==> config.mk <==
export PLATFORM = ihp-sg13g2
export DESIGN_NAME = mem_arbiter
export DESIGN_NICKNAME = d
export VERILOG_FILES = /design/src/rtl/mem_arbiter.sv
export SDC_FILE = /design/constraint.sdc
export NUM_CORES = 1
export LEC_CHECK = 0
export CAP_MARGIN = 20
export CORE_MARGIN = 20
export CORE_UTILIZATION = 40
export CTS_CLUSTER_DIAMETER = 100
export DETAILED_ROUTE_END_ITERATION = 16
export DONT_BUFFER_PORTS = 1
export GPL_TIMING_DRIVEN = 0
export SLEW_MARGIN = 30
export SYNTH_ARGS = -nofsm -noshare
export SYNTH_HDL_FRONTEND = slang
export SYNTH_SLANG_ARGS = --single-unit
==> constraint.sdc <==
create_clock -name CLK -period 2.1 [get_ports CLK]
set_input_delay 0.42 -clock CLK [delete_from_list [all_inputs] [get_ports CLK]]
set_output_delay 0.42 -clock CLK [all_outputs]
set_load 0.01 [all_outputs]
==> src/rtl/mem_arbiter.sv <==
// Single-port RAM arbiter: d-side priority with bounded i-side starvation.
// Optional `ARB_STATS_EN adds icount/dcount/stallcnt counters.
module mem_arbiter #(
    parameter int ADDR_W      = 32,
    parameter int MAX_DSTREAK = 4
) (
    input  logic              CLK,
    input  logic              nRST,
    input  logic              iREN,
    input  logic [ADDR_W-1:0] iaddr,
    output logic [ADDR_W-1:0] iload,
    output logic              iwait,
    input  logic              dREN,
    input  logic              dWEN,
    input  logic [ADDR_W-1:0] daddr,
    input  logic [ADDR_W-1:0] dstore,
    output logic [ADDR_W-1:0] dload,
    output logic              dwait,
    output logic              ramREN,
    output logic              ramWEN,
    output logic [ADDR_W-1:0] ramaddr,
    output logic [ADDR_W-1:0] ramstore,
    input  logic [ADDR_W-1:0] ramload,
    input  logic [1:0]        ramstate
`ifdef ARB_STATS_EN
    ,
    output logic [31:0]       icount,
    output logic [31:0]       dcount,
    output logic [31:0]       stallcnt
`endif
);

    typedef enum logic [1:0] {
        IDLE   = 2'b00,
        IGRANT = 2'b01,
        DGRANT = 2'b10
    } state_t;

    localparam logic [1:0] RAM_ACCESS = 2'b10;
    localparam logic [1:0] RAM_ERROR  = 2'b11;
    localparam logic [3:0] W_MAX      = 4'(MAX_DSTREAK);

    state_t     r_state;
    logic [3:0] r_streak;

    logic w_dreq;
    logic w_acc;
    logic w_err;
    logic w_idone;
    logic w_ddone;
    logic w_iforce;

    assign w_dreq   = dREN | dWEN;
    assign w_acc    = (ramstate == RAM_ACCESS);
    assign w_err    = (ramstate == RAM_ERROR);
    assign w_idone  = (r_state == IGRANT) && iREN && w_acc;
    assign w_ddone  = (r_state == DGRANT) && w_dreq && w_acc;
    assign w_iforce = iREN && (r_streak == W_MAX);

    always_ff @(posedge CLK or negedge nRST) begin
        if (!nRST) begin
            r_state  <= IDLE;
            r_streak <= '0;
        end else begin
            unique case (r_state)
                IDLE: begin
                    if (w_dreq && !w_iforce) begin
                        r_state <= DGRANT;
                    end else if (iREN) begin
                        r_state <= IGRANT;
                    end
                end
                IGRANT: begin
                    if (!iREN) begin
                        r_state <= IDLE;
                    end else if (w_acc) begin
                        r_state  <= IDLE;
                        r_streak <= '0;
                    end else if (w_err) begin
                        r_state <= IDLE;
                    end
                end
                DGRANT: begin
                    if (!w_dreq) begin
                        r_state <= IDLE;
                    end else if (w_acc) begin
                        r_state <= IDLE;
                        // Count d-wins only while the i-side is actually waiting
                        if (!iREN) begin
                            r_streak <= '0;
                        end else if (r_streak != W_MAX) begin
                            r_streak <= r_streak + 4'd1;
                        end
                    end else if (w_err) begin
                        r_state <= IDLE;
                    end
                end
                default: r_state <= IDLE;
            endcase
        end
    end

    always_comb begin
        ramREN   = 1'b0;
        ramWEN   = 1'b0;
        ramaddr  = '0;
        ramstore = '0;
        iwait    = 1'b1;
        dwait    = 1'b1;
        iload    = '0;
        dload    = '0;
        unique case (r_state)
            IGRANT: begin
                ramREN  = 1'b1;
                ramaddr = iaddr;
                if (w_idone) begin
                    iwait = 1'b0;
                    iload = ramload;
                end
            end
            DGRANT: begin
                ramREN   = dREN;
                ramWEN   = dWEN;
                ramaddr  = daddr;
                ramstore = dstore;
                if (w_ddone) begin
                    dwait = 1'b0;
                    dload = ramload;
                end
            end
            default: ;
        endcase
    end

`ifdef ARB_STATS_EN
    logic [31:0] r_icount;
    logic [31:0] r_dcount;
    logic [31:0] r_stallcnt;

    always_ff @(posedge CLK or negedge nRST) begin
        if (!nRST) begin
            r_icount   <= '0;
            r_dcount   <= '0;
            r_stallcnt <= '0;
        end else begin
            if (w_idone) r_icount <= r_icount + 32'd1;
            if (w_ddone) r_dcount <= r_dcount + 32'd1;
            if (iREN && iwait) r_stallcnt <= r_stallcnt + 32'd1;
        end
    end

    assign icount   = r_icount;
    assign dcount   = r_dcount;
    assign stallcnt = r_stallcnt;
`endif

endmodule

# Word level (Yosys, flattened, before mapping)
# Cells that the tools add are included.
# totals
ff_bits,6
input_bits,135
word_cells,52
# op_classes
eq_ne,12
n_addsub,1
n_reduce_logical,10
muxes,26
bitwise,1
# op_table
operator,count
$mux W32,5
$pmux W32 S2,1
$mux W4,6
$mux W2,6
$ne A2 B2 Y1 const B,4
$pmux W4 S2,1
$eq A2 B2 Y1 const B,3
$logic_and A1 B1 Y1,6
$pmux W2 S3,1
$reduce_and A6 Y1,1
$mux W1,5
$add A4 B1 Y4 const B,1
$eq A4 B3 Y1 const B,1
$ne A4 B3 Y1 const B,1
$ne A3 B2 Y1 const B,1
$ne A3 B3 Y1 const B,1
$eq A2 B1 Y1 const B,1
$logic_not A2 Y1,1
$pmux W1 S2,1
$reduce_bool A2 Y1,1
$logic_not A1 Y1,1
$or A1 B1 Y1,1

# Depth between registers and ports, before layout
# Gate-level depths: netlist (run 1).
# depth
word_depth,6
ltp_mapped,6
mapped_depth_nobuf,4

# Worst setup path after synthesis (run 1)
# Ideal clock, no wire load.
# synth_path
path_type,input -> output
start,in ramstate[0]
end,out dload[22]
cell_stages,5
arrival_ns,0.970
setup_slack_ns,0.710
required_time_ns,1.680
path_cell_list,nand2b_2 nor4_2 buf_8 buf_8 and2_1
# synth_via
elab_chain_cells,4
# synth_lines
item,line_no,text
from (decl),24,input logic [1:0] ramstate
$eq A2 B2 Y1,54,assign w_acc = (ramstate == RAM_ACCESS);
$logic_and A1 B1 Y1,57,assign w_ddone = (r_state == DGRANT) && w_dreq && w_acc;
$mux W32,126,if (w_ddone) begin
$mux W32,112,unique case (r_state)
to (decl),17,"output logic [ADDR_W-1:0] dload,"
# Every way passes these cells.

# Worst setup path in the final report (run 1)
# layout_path
start,in ramstate[0]
end,out dload[24]
# Same word-level chain as after synthesis.

==> impl_metrics.json, run 1 <==
{
  "power.leakage_nw": 190,
  "floorplan.initialDensity": 0.426,
  "drt.antenna.violating_nets": 0,
  "floorplan.io_pins": 267,
  "cap_viol_max_count": 0,
  "routed_wirelength_normalized_by_instance_count_um": 42.8,
  "synth_top_cells_by_area": "and2_1 (39%), a22oi_1 (16%), dfrbpq_1 (13%)",
  "core_um2": 5410,
  "vias_post_dr": 1558,
  "final_core_utilization": 0.458,
  "routabilityCongestion": 0.761,
  "fp.dieArea_um2": 13400,
  "place_area_um2": 2440,
  "cts.reportedPaths.clkPinSlew_ns": 0.03,
  "synth-seq-cells": 6,
  "critical_path.cell_chain": "nand2b_2 > nor4_2 > buf_8 > buf_1 > buf_8 > buf_1 > and2_1",
  "top_signal_layer_used": "Metal4",
  "hold_buffers": 0,
  "startpoint_type": "input pin",
  "synth.lib_cells_used.distinct": 23,
  "critical-path-slowest-cell": "buf_1",
  "status": "finished, final reports clean",
  "synth.net_count": 361,
  "critical_path.max_stage_delay_ns": 0.18,
  "criticalPathCategory": "input pin to output pin",
  "vdd_drop_max_v": 0.00273,
  "finalClockSkew_ns": 0.00192,
  "route.detailed.drc": 0,
  "finalWirelength_um": 10600,
  "final_design_area_no_fill_um2": 2480,
  "syn_to_final_growth_pct": 7.55,
  "syn_area_um2": 2310,
  "critical_path_required_ns": 1.68,
  "finalHoldViolations": 0,
  "post_cts.repair.setup_buffers": 0,
  "tritoncts": "built",
  "metal4RoutedLength_um": 85,
  "netlist_instances": 226,
  "finalNetCount": 384,
  "final_critical_path_setup_slack_ns": 0.269,
  "dpl.hpwl_um": 9990,
  "critical_path_peak_fanout": 8,
  "final-setup-viol-count": 0,
  "drv_fanout": 0,
  "routed_via_density": 6.31,
  "setup_total_negative_slack_ns": 0,
  "clock_tree.root_cell": "buf_4",
  "post-place-ws_ns": 0.248,
  "first_global_vias": 1567,
  "synth_top_cell_area_share": 0.386,
  "timing.final.crit_share": 0.872,
  "relSlewSlack": 0.891,
  "tritoncts.num_buffers": 3,
  "timing.hold.worst.class": "flop to flop",
  "synth-seq-area-share": 0.128,
  "insertion_delay_ns": 0.15,
  "die_x_um": 116,
  "overall_power_after_layout_mw": 0.495,
  "track_usage": 0.0999,
  "grt_antenna_before_repair": 0,
  "tap-cell-count": 0,
  "period_needed_ns": 1.83,
  "endpoint_kind": "output pin",
  "worstMarginPinSlew_ns": 0.273,
  "metal3_wirelength_um": 5410,
  "arrival_ns": 1.41,
  "diodes": 0,
  "yosysTopAreaCell": "and2_1",
  "layout-drive-gt1-share": 0.0891,
  "syn_area_per_cell_um2": 10.2,
  "postCtsResizedCells": 0,
  "maxClockFrequency_mhz": 546,
  "slew_violations": 0,
  "drt-pass1-iter-count": 4,
  "site_row_count": 19,
  "synth-warning-count": 1,
  "total_of_buffers_placed_on_input_and_output_ports": 0,
  "maximum_root_to_sink_buffer_count": 2,
  "metal2_length_um": 5070,
  "rsz0062_at_grt": "false",
  "grt_first_pass_wirelength_um": 14500,
  "die_h_um": 116,
  "globalRoute.totalOverflow": 0,
  "n_fill_cell": 366,
  "first_iter_violations": 50,
  "clock_sink_count": 6,
  "cts.htree.levels": 1,
  "power_per_cell_area_nw_per_um2": 200,
  "maximum_number_of_pins_on_one_net_before_global_route_repair": 9
}
synthesized netlist by cell type:
master and n:
nor3_1 5, buf_2 12, nor2b_1 2, nor4_1 1
buf_8 4, nand2b_1 3, a221oi_1 1, a21o_1 4
nand2b_2 1, dfrbpq_1 6, nand3_1 1, or2_1 1
and2_1 98, nor2_1 3, nand2_1 1, o21ai_1 3
or3_1 1, inv_1 39, nor2_2 1, a22oi_1 33
nor4_2 1, buf_1 3, nand3b_1 2
report_power, final:
group / total, mW / switching (mW) / internal, mW
logic: 0.232 / 0.143 / 0.0883
registers: 0.188 / 0.0114 / 0.176
clock network: 0.0758 / 0.0237 / 0.0519
state kept, by name (all words and copies together) (netlist names):
name	count
r_state	2
r_streak	4
logic make-up after synthesis:
family / after synthesis / synth area share
buffers and inverters: 58 / 0.190
flip-flops: 6 / 0.128
AO/OA/AOI/OAI: 41 / 0.195
AND/OR/NAND/NOR: 121 / 0.487
worst max-delay path: cells and delay by family:
family        cells  cell delay, ns
buf+inv           4            0.56
simple gates      3            0.43
metrics by stage:
stage / hold WS, ns / std cells
floorplan: 0.302 / 226
global placement: 0.319 / 226
global route: 0.336 / 247
CTS: 0.325 / 247
finish: 0.320 / 247
detailed placement: 0.316 / 244
layout by cell type (no fill, tap or decap), types with 4 or more instances in the layout:
| cell | synthesis | final |
|---|---|---|
| nor3_1 | 5 | 5 |
| dfrbpq_1 | 6 | 6 |
| buf_8 | 4 | 4 |
| a22oi_1 | 33 | 33 |
| buf_2 | 12 | 12 |
| and2_1 | 98 | 98 |
| inv_1 | 39 | 39 |
| buf_1 | 3 | 21 |
| a21o_1 | 4 | 4 |
final cells by class:
class	count	area, µm²	share of cell area
Buffer	19	225	0.0907
Clock buffer	3	43.5	0.0176
Inverter	39	212	0.0856
Multi-Input combinational cell	162	1570	0.635
Sequential cell	6	294	0.119
Timing Repair Buffer	18	131	0.0527
layer usage:
layer,global-route usage,vias to the layer above
Metal5,0,-
Metal4,0,0
Metal3,0.177,25
Metal2,0.228,773
Metal1,-,760
path summary, 6_finish.rpt:
kind | from | to | slack, ns | depth (start not counted)
min in group asynchronous | nRST | r_streak[2] | 0.36 | 0
hold / removal | r_streak[3] | r_streak[3] | 0.32 | 1
setup / recovery | ramstate[0] | dload[24] | 0.27 | 7
max in group asynchronous | nRST | r_state[1] | 1.72 | 0
hold reg to reg | r_streak[3] | r_streak[3] | 0.32 | 1
setup reg to reg | r_state[1] | r_streak[3] | 0.99 | 6
No activity file was read; power rests on OpenSTA's default activity.
==> run 2, diff against run 1 <==
Settings changed: CORE_UTILIZATION 40 to 35, RECOVER_POWER from default to 25, SLEW_MARGIN 30 to default.
==> run 2 against run 1 <==
  * Power down 0.79%
  * Critical path type unchanged
  * Sequential cell count unchanged
  * Critical path depth unchanged
==> impl_metrics.json, run 2 (synthesis gave the netlist of run 1 again) <==
{
  "finalNetCount": 384,
  "die_h_um": 121,
  "power_per_cell_area_nw_per_um2": 202,
  "diodes": 0,
  "arrival_ns": 1.48,
  "die_x_um": 121,
  "endpoint_kind": "output pin",
  "layout-drive-gt1-share": 0.0526,
  "clock_sink_count": 6,
  "insertion_delay_ns": 0.16,
  "dpl.hpwl_um": 10400,
  "tritoncts": "built",
  "startpoint_type": "input pin",
  "layout.cells.most_common_list": "and2_1 (98), inv_1 (39), a22oi_1 (33)",
  "first_iter_violations": 85,
  "critical_path_required_ns": 1.68,
  "maximum_number_of_pins_on_one_net_before_global_route_repair": 11,
  "regArea_um2": 294,
  "place_area_um2": 2430,
  "routed_wirelength_normalized_by_instance_count_um": 44.2,
  "slew_violations": 0,
  "finalClockSkew_ns": 0.0000227,
  "leading_cell_type_in_the_layout_fill_and_taps_excluded": "and2_1",
  "cap_viol_max_count": 0,
  "timing.final.crit_share": 0.903,
  "critical_path.cell_chain": "nand2b_2 > nor4_1 > buf_8 > buf_1 > buf_8 > buf_1 > and2_1",
  "worstMarginPinSlew_ns": 0.279,
  "tritoncts.num_buffers": 3,
  "finalWirelength_um": 10900,
  "vdd_drop_max_v": 0.00168,
  "multi_input_comb_area_um2": 1560,
  "rsz0062_at_grt": "false",
  "fp.dieArea_um2": 14700,
  "critical_path_peak_fanout": 8,
  "tap-cell-count": 0,
  "timing.hold.worst.class": "flop to flop",
  "routabilityCongestion": 0.620,
  "criticalPathCategory": "input pin to output pin",
  "status": "finished, final reports clean",
  "globalRoute.totalOverflow": 0,
  "hold_buffers": 0,
  "site_row_count": 20,
  "drt.antenna.violating_nets": 0,
  "track_usage": 0.0911,
  "drv_fanout": 0,
  "numPlacedInstances": 243,
  "total_of_buffers_placed_on_input_and_output_ports": 0,
  "routed_via_density": 6.38,
  "finalHoldWorstSlack_ns": 0.323,
  "final-setup-viol-count": 0,
  "grt_antenna_before_repair": 0,
  "drt-pass1-iter-count": 4,
  "floorplan.io_pins": 267,
  "vias_post_dr": 1575,
  "route.detailed.drc": 0,
  "cts.reportedPaths.clkPinSlew_ns": 0.03,
  "cts.htree.levels": 1,
  "first_global_vias": 1539,
  "core_um2": 6100,
  "postCtsResizedCells": 0,
  "final_core_utilization": 0.400,
  "n_fill_cell": 420,
  "largest_reg_flops": 4,
  "post-place-ws_ns": 0.246,
  "critical_path.max_stage_delay_ns": 0.21,
  "top_register": "r_streak",
  "leading_registers_by_flop_count": "r_streak x4, r_state x2",
  "maxClockFrequency_mhz": 527,
  "final_design_area_no_fill_um2": 2440,
  "period_needed_ns": 1.90,
  "stdcell_count": 247,
  "relSlewSlack": 0.889,
  "setup_total_negative_slack_ns": 0,
  "overall_power_after_layout_mw": 0.491,
  "grt_first_pass_wirelength_um": 14200,
  "syn_to_final_growth_pct": 5.74,
  "finalHoldViolations": 0,
  "maximum_root_to_sink_buffer_count": 2,
  "power.leakage_nw": 235,
  "post_cts.repair.setup_buffers": 0,
  "floorplan.initialDensity": 0.378,
  "clock_tree.root_cell": "buf_4",
  "critical-path-slowest-cell": "nor4_1",
  "final_critical_path_setup_slack_ns": 0.203
}
-- run 2: cell types whose count changed in the layout (fill, tap and decap cells not counted) --
| cell | change |
|---|---|
| buf_1 | +7 |
| buf_2 | -6 |
| buf_8 | -1 |
| nor2_1 | +1 |
| nor2_2 | -1 |
| nor4_1 | +1 |
| nor4_2 | -1 |
-- run 2: path summary, 6_finish.rpt --
check	startpoint	endpoint	slack, ns	cells past startpoint
max	ramstate[0]	dload[26]	0.20	7
min	r_streak[3]	r_streak[3]	0.32	1
max reg2reg	r_state[1]	r_streak[2]	0.93	6
min reg2reg	r_streak[3]	r_streak[3]	0.32	1
max in group asynchronous	nRST	r_state[1]	1.72	0
min in group asynchronous	nRST	r_streak[1]	0.36	0
-- run 2: critical path, delay by kind of cell --
kind | cells | cell delay, ns
buffers and inverters | 4 | 0.59
AND/OR/NAND/NOR | 3 | 0.46
-- run 2: final cells by class --
cell class | count | area share
inverters | 39 | 0.0871
clock buffers | 3 | 0.0179
flip-flops and latches | 6 | 0.121
repair buffers | 18 | 0.0536
plain buffers | 19 | 0.0811
multi-input cells | 162 | 0.640
-- run 2: report_power, final --
part           internal [mW]  total, mW  switching (mW)
combinational         0.0846      0.228           0.143
sequential             0.176      0.187          0.0108
clock                 0.0519     0.0762          0.0241
total                  0.313      0.491           0.178
-- run 2: routing by layer --
metal   global-route usage  wire (µm)  vias to the layer above
Metal1                   -          -                      762
Metal3               0.151       5090                       38
Metal2               0.222       5590                      775
Metal5                   0          0                        -
Metal4                   0        241                        0
==> run 3, diff against run 2 <==
Settings changed: SETUP_SLACK_MARGIN from default to 0.05.
Clock period 2.1 ns to 2.3 ns, I/O delays scaled along.
==> run 3 against run 2 <==
  * Final cell count unchanged
  * Critical path depth unchanged
  * Clock power down 8.7%
  * Sequential power down 9%
  * Power down 8.7%
  * Critical path type unchanged
==> impl_metrics.json, run 3 (synthesis gave the netlist of run 1 again) <==
{
  "top_register": "r_streak",
  "criticalPathCategory": "input pin to output pin",
  "dpl.hpwl_um": 10400,
  "power.share.clock": 0.155,
  "power_frac_comb": 0.464,
  "r2r_slack_ns": 1.13,
  "worstMarginPinSlew_ns": 0.279,
  "regArea_um2": 294,
  "power_per_cell_area_nw_per_um2": 184,
  "maxClockFrequency_mhz": 503,
  "postCtsResizedCells": 0,
  "finalNetCount": 384,
  "total_of_buffers_placed_on_input_and_output_ports": 0,
  "die_x_um": 121,
  "routed_via_density": 6.39,
  "final_critical_path_setup_slack_ns": 0.312,
  "cpLargestDelayFamily": "buffers and inverters",
  "hold_buffers": 0,
  "cap_viol_max_count": 0,
  "finalHoldViolations": 0,
  "routabilityCongestion": 0.620,
  "layout-drive-gt1-share": 0.0486,
  "critical-path-slowest-cell": "nor4_1",
  "layout.cells.most_common_list": "and2_1 (98), inv_1 (39), a22oi_1 (33)",
  "cts.htree.levels": 1,
  "diodes": 0,
  "critical_path.cell_chain": "nand2b_1 > nor4_1 > buf_8 > buf_1 > buf_8 > buf_1 > and2_1",
  "die_h_um": 121,
  "critical_path_required_ns": 1.84,
  "startpoint_type": "input pin",
  "cellInternalPower_mw": 0.285,
  "fp.dieArea_um2": 14700,
  "globalRoute.totalOverflow": 0,
  "final_core_utilization": 0.399,
  "leading_registers_by_flop_count": "r_streak x4, r_state x2",
  "place_area_um2": 2430,
  "site_row_count": 20,
  "tritoncts.num_buffers": 3,
  "switchingPower_mw": 0.163,
  "floorplan.initialDensity": 0.378,
  "floorplan.io_pins": 267,
  "n_fill_cell": 420,
  "drt-pass1-iter-count": 4,
  "tap-cell-count": 0,
  "maximum_root_to_sink_buffer_count": 2,
  "first_global_vias": 1539,
  "slew_violations": 0,
  "critical_path_peak_fanout": 8,
  "drt.antenna.violating_nets": 0,
  "relSlewSlack": 0.889,
  "grt_antenna_before_repair": 0,
  "p_seq_frac": 0.381,
  "route.detailed.drc": 0,
  "setup_total_negative_slack_ns": 0,
  "maximum_number_of_pins_on_one_net_before_global_route_repair": 11,
  "timing.hold.worst.class": "flop to flop",
  "syn_to_final_growth_pct": 5.51,
  "multi_input_comb_area_um2": 1550,
  "final_design_area_no_fill_um2": 2430,
  "drv_fanout": 0,
  "rsz0062_at_grt": "false",
  "vias_post_dr": 1579,
  "post-place-ws_ns": 0.366,
  "cts.reportedPaths.clkPinSlew_ns": 0.03,
  "routed_wirelength_normalized_by_instance_count_um": 44.3,
  "vdd_drop_max_v": 0.00153,
  "status": "finished, final reports clean",
  "arrival_ns": 1.53,
  "finalClockSkew_ns": 0.0000227,
  "leading_cell_type_in_the_layout_fill_and_taps_excluded": "and2_1",
  "grt_first_pass_wirelength_um": 14200,
  "timing.final.crit_share": 0.864,
  "clock_tree.root_cell": "buf_4",
  "track_usage": 0.0911,
  "period_needed_ns": 1.99,
  "swShare": 0.363,
  "power.leakage_nw": 235,
  "insertion_delay_ns": 0.16,
  "first_iter_violations": 85,
  "endpoint_kind": "output pin",
  "clock_sink_count": 6,
  "numPlacedInstances": 243,
  "core_um2": 6100,
  "critPathBufInv": 4,
  "stdcell_count": 247,
  "final-setup-viol-count": 0,
  "finalWirelength_um": 10900,
  "tritoncts": "built",
  "largest_reg_flops": 4,
  "post_cts.repair.setup_buffers": 0,
  "critical_path.max_stage_delay_ns": 0.22
}
run 3: cell count changes in the layout (fill, tap and decap cells not counted):
| cell | previous run | this run |
|---|---|---|
| nand2b_1 | 3 | 4 |
| nand2b_2 | 1 | 0 |
run 3: cell type report:
type / count / share of cell area
Clock buffer: 3 / 0.0179
Multi-Input combinational cell: 162 / 0.639
Inverter: 39 / 0.0872
Timing Repair Buffer: 18 / 0.0537
Buffer: 19 / 0.0813
Sequential cell: 6 / 0.121
run 3: final timing paths:
path	end	startpoint	cells after the start
max reg2reg	r_streak[2]	r_state[1]	6
max in group asynchronous	r_state[1]	nRST	0
min	r_streak[3]	r_streak[3]	1
min in group asynchronous	r_streak[1]	nRST	0
min reg2reg	r_streak[3]	r_streak[3]	1
max	dload[26]	ramstate[0]	7
run 3: power by group through the flow:
stage	combinational, mW	sequential [mW]	clock, mW
after global routing	0.228	0.172	0.0741
after detailed placement	0.213	0.172	0
after CTS	0.214	0.171	0.0702
after floorplan	0.162	0.170	0
after global placement	0.202	0.173	0
final	0.208	0.171	0.0696
run 3: through the flow:
step / hold WS [ns] / power (mW)
after floorplan: 0.302 / 0.332
after global placement: 0.318 / 0.375
after detailed placement: 0.319 / 0.385
after CTS: 0.327 / 0.455
after global routing: 0.335 / 0.474
final: 0.323 / 0.448
run 3: routing by layer:
layer   up-vias  global-route usage  wire length (µm)
Metal3       40               0.151              5050
Metal4        4                   0               217
Metal1      762                   -                 -
Metal5        -                   0                36
Metal2      773               0.222              5620
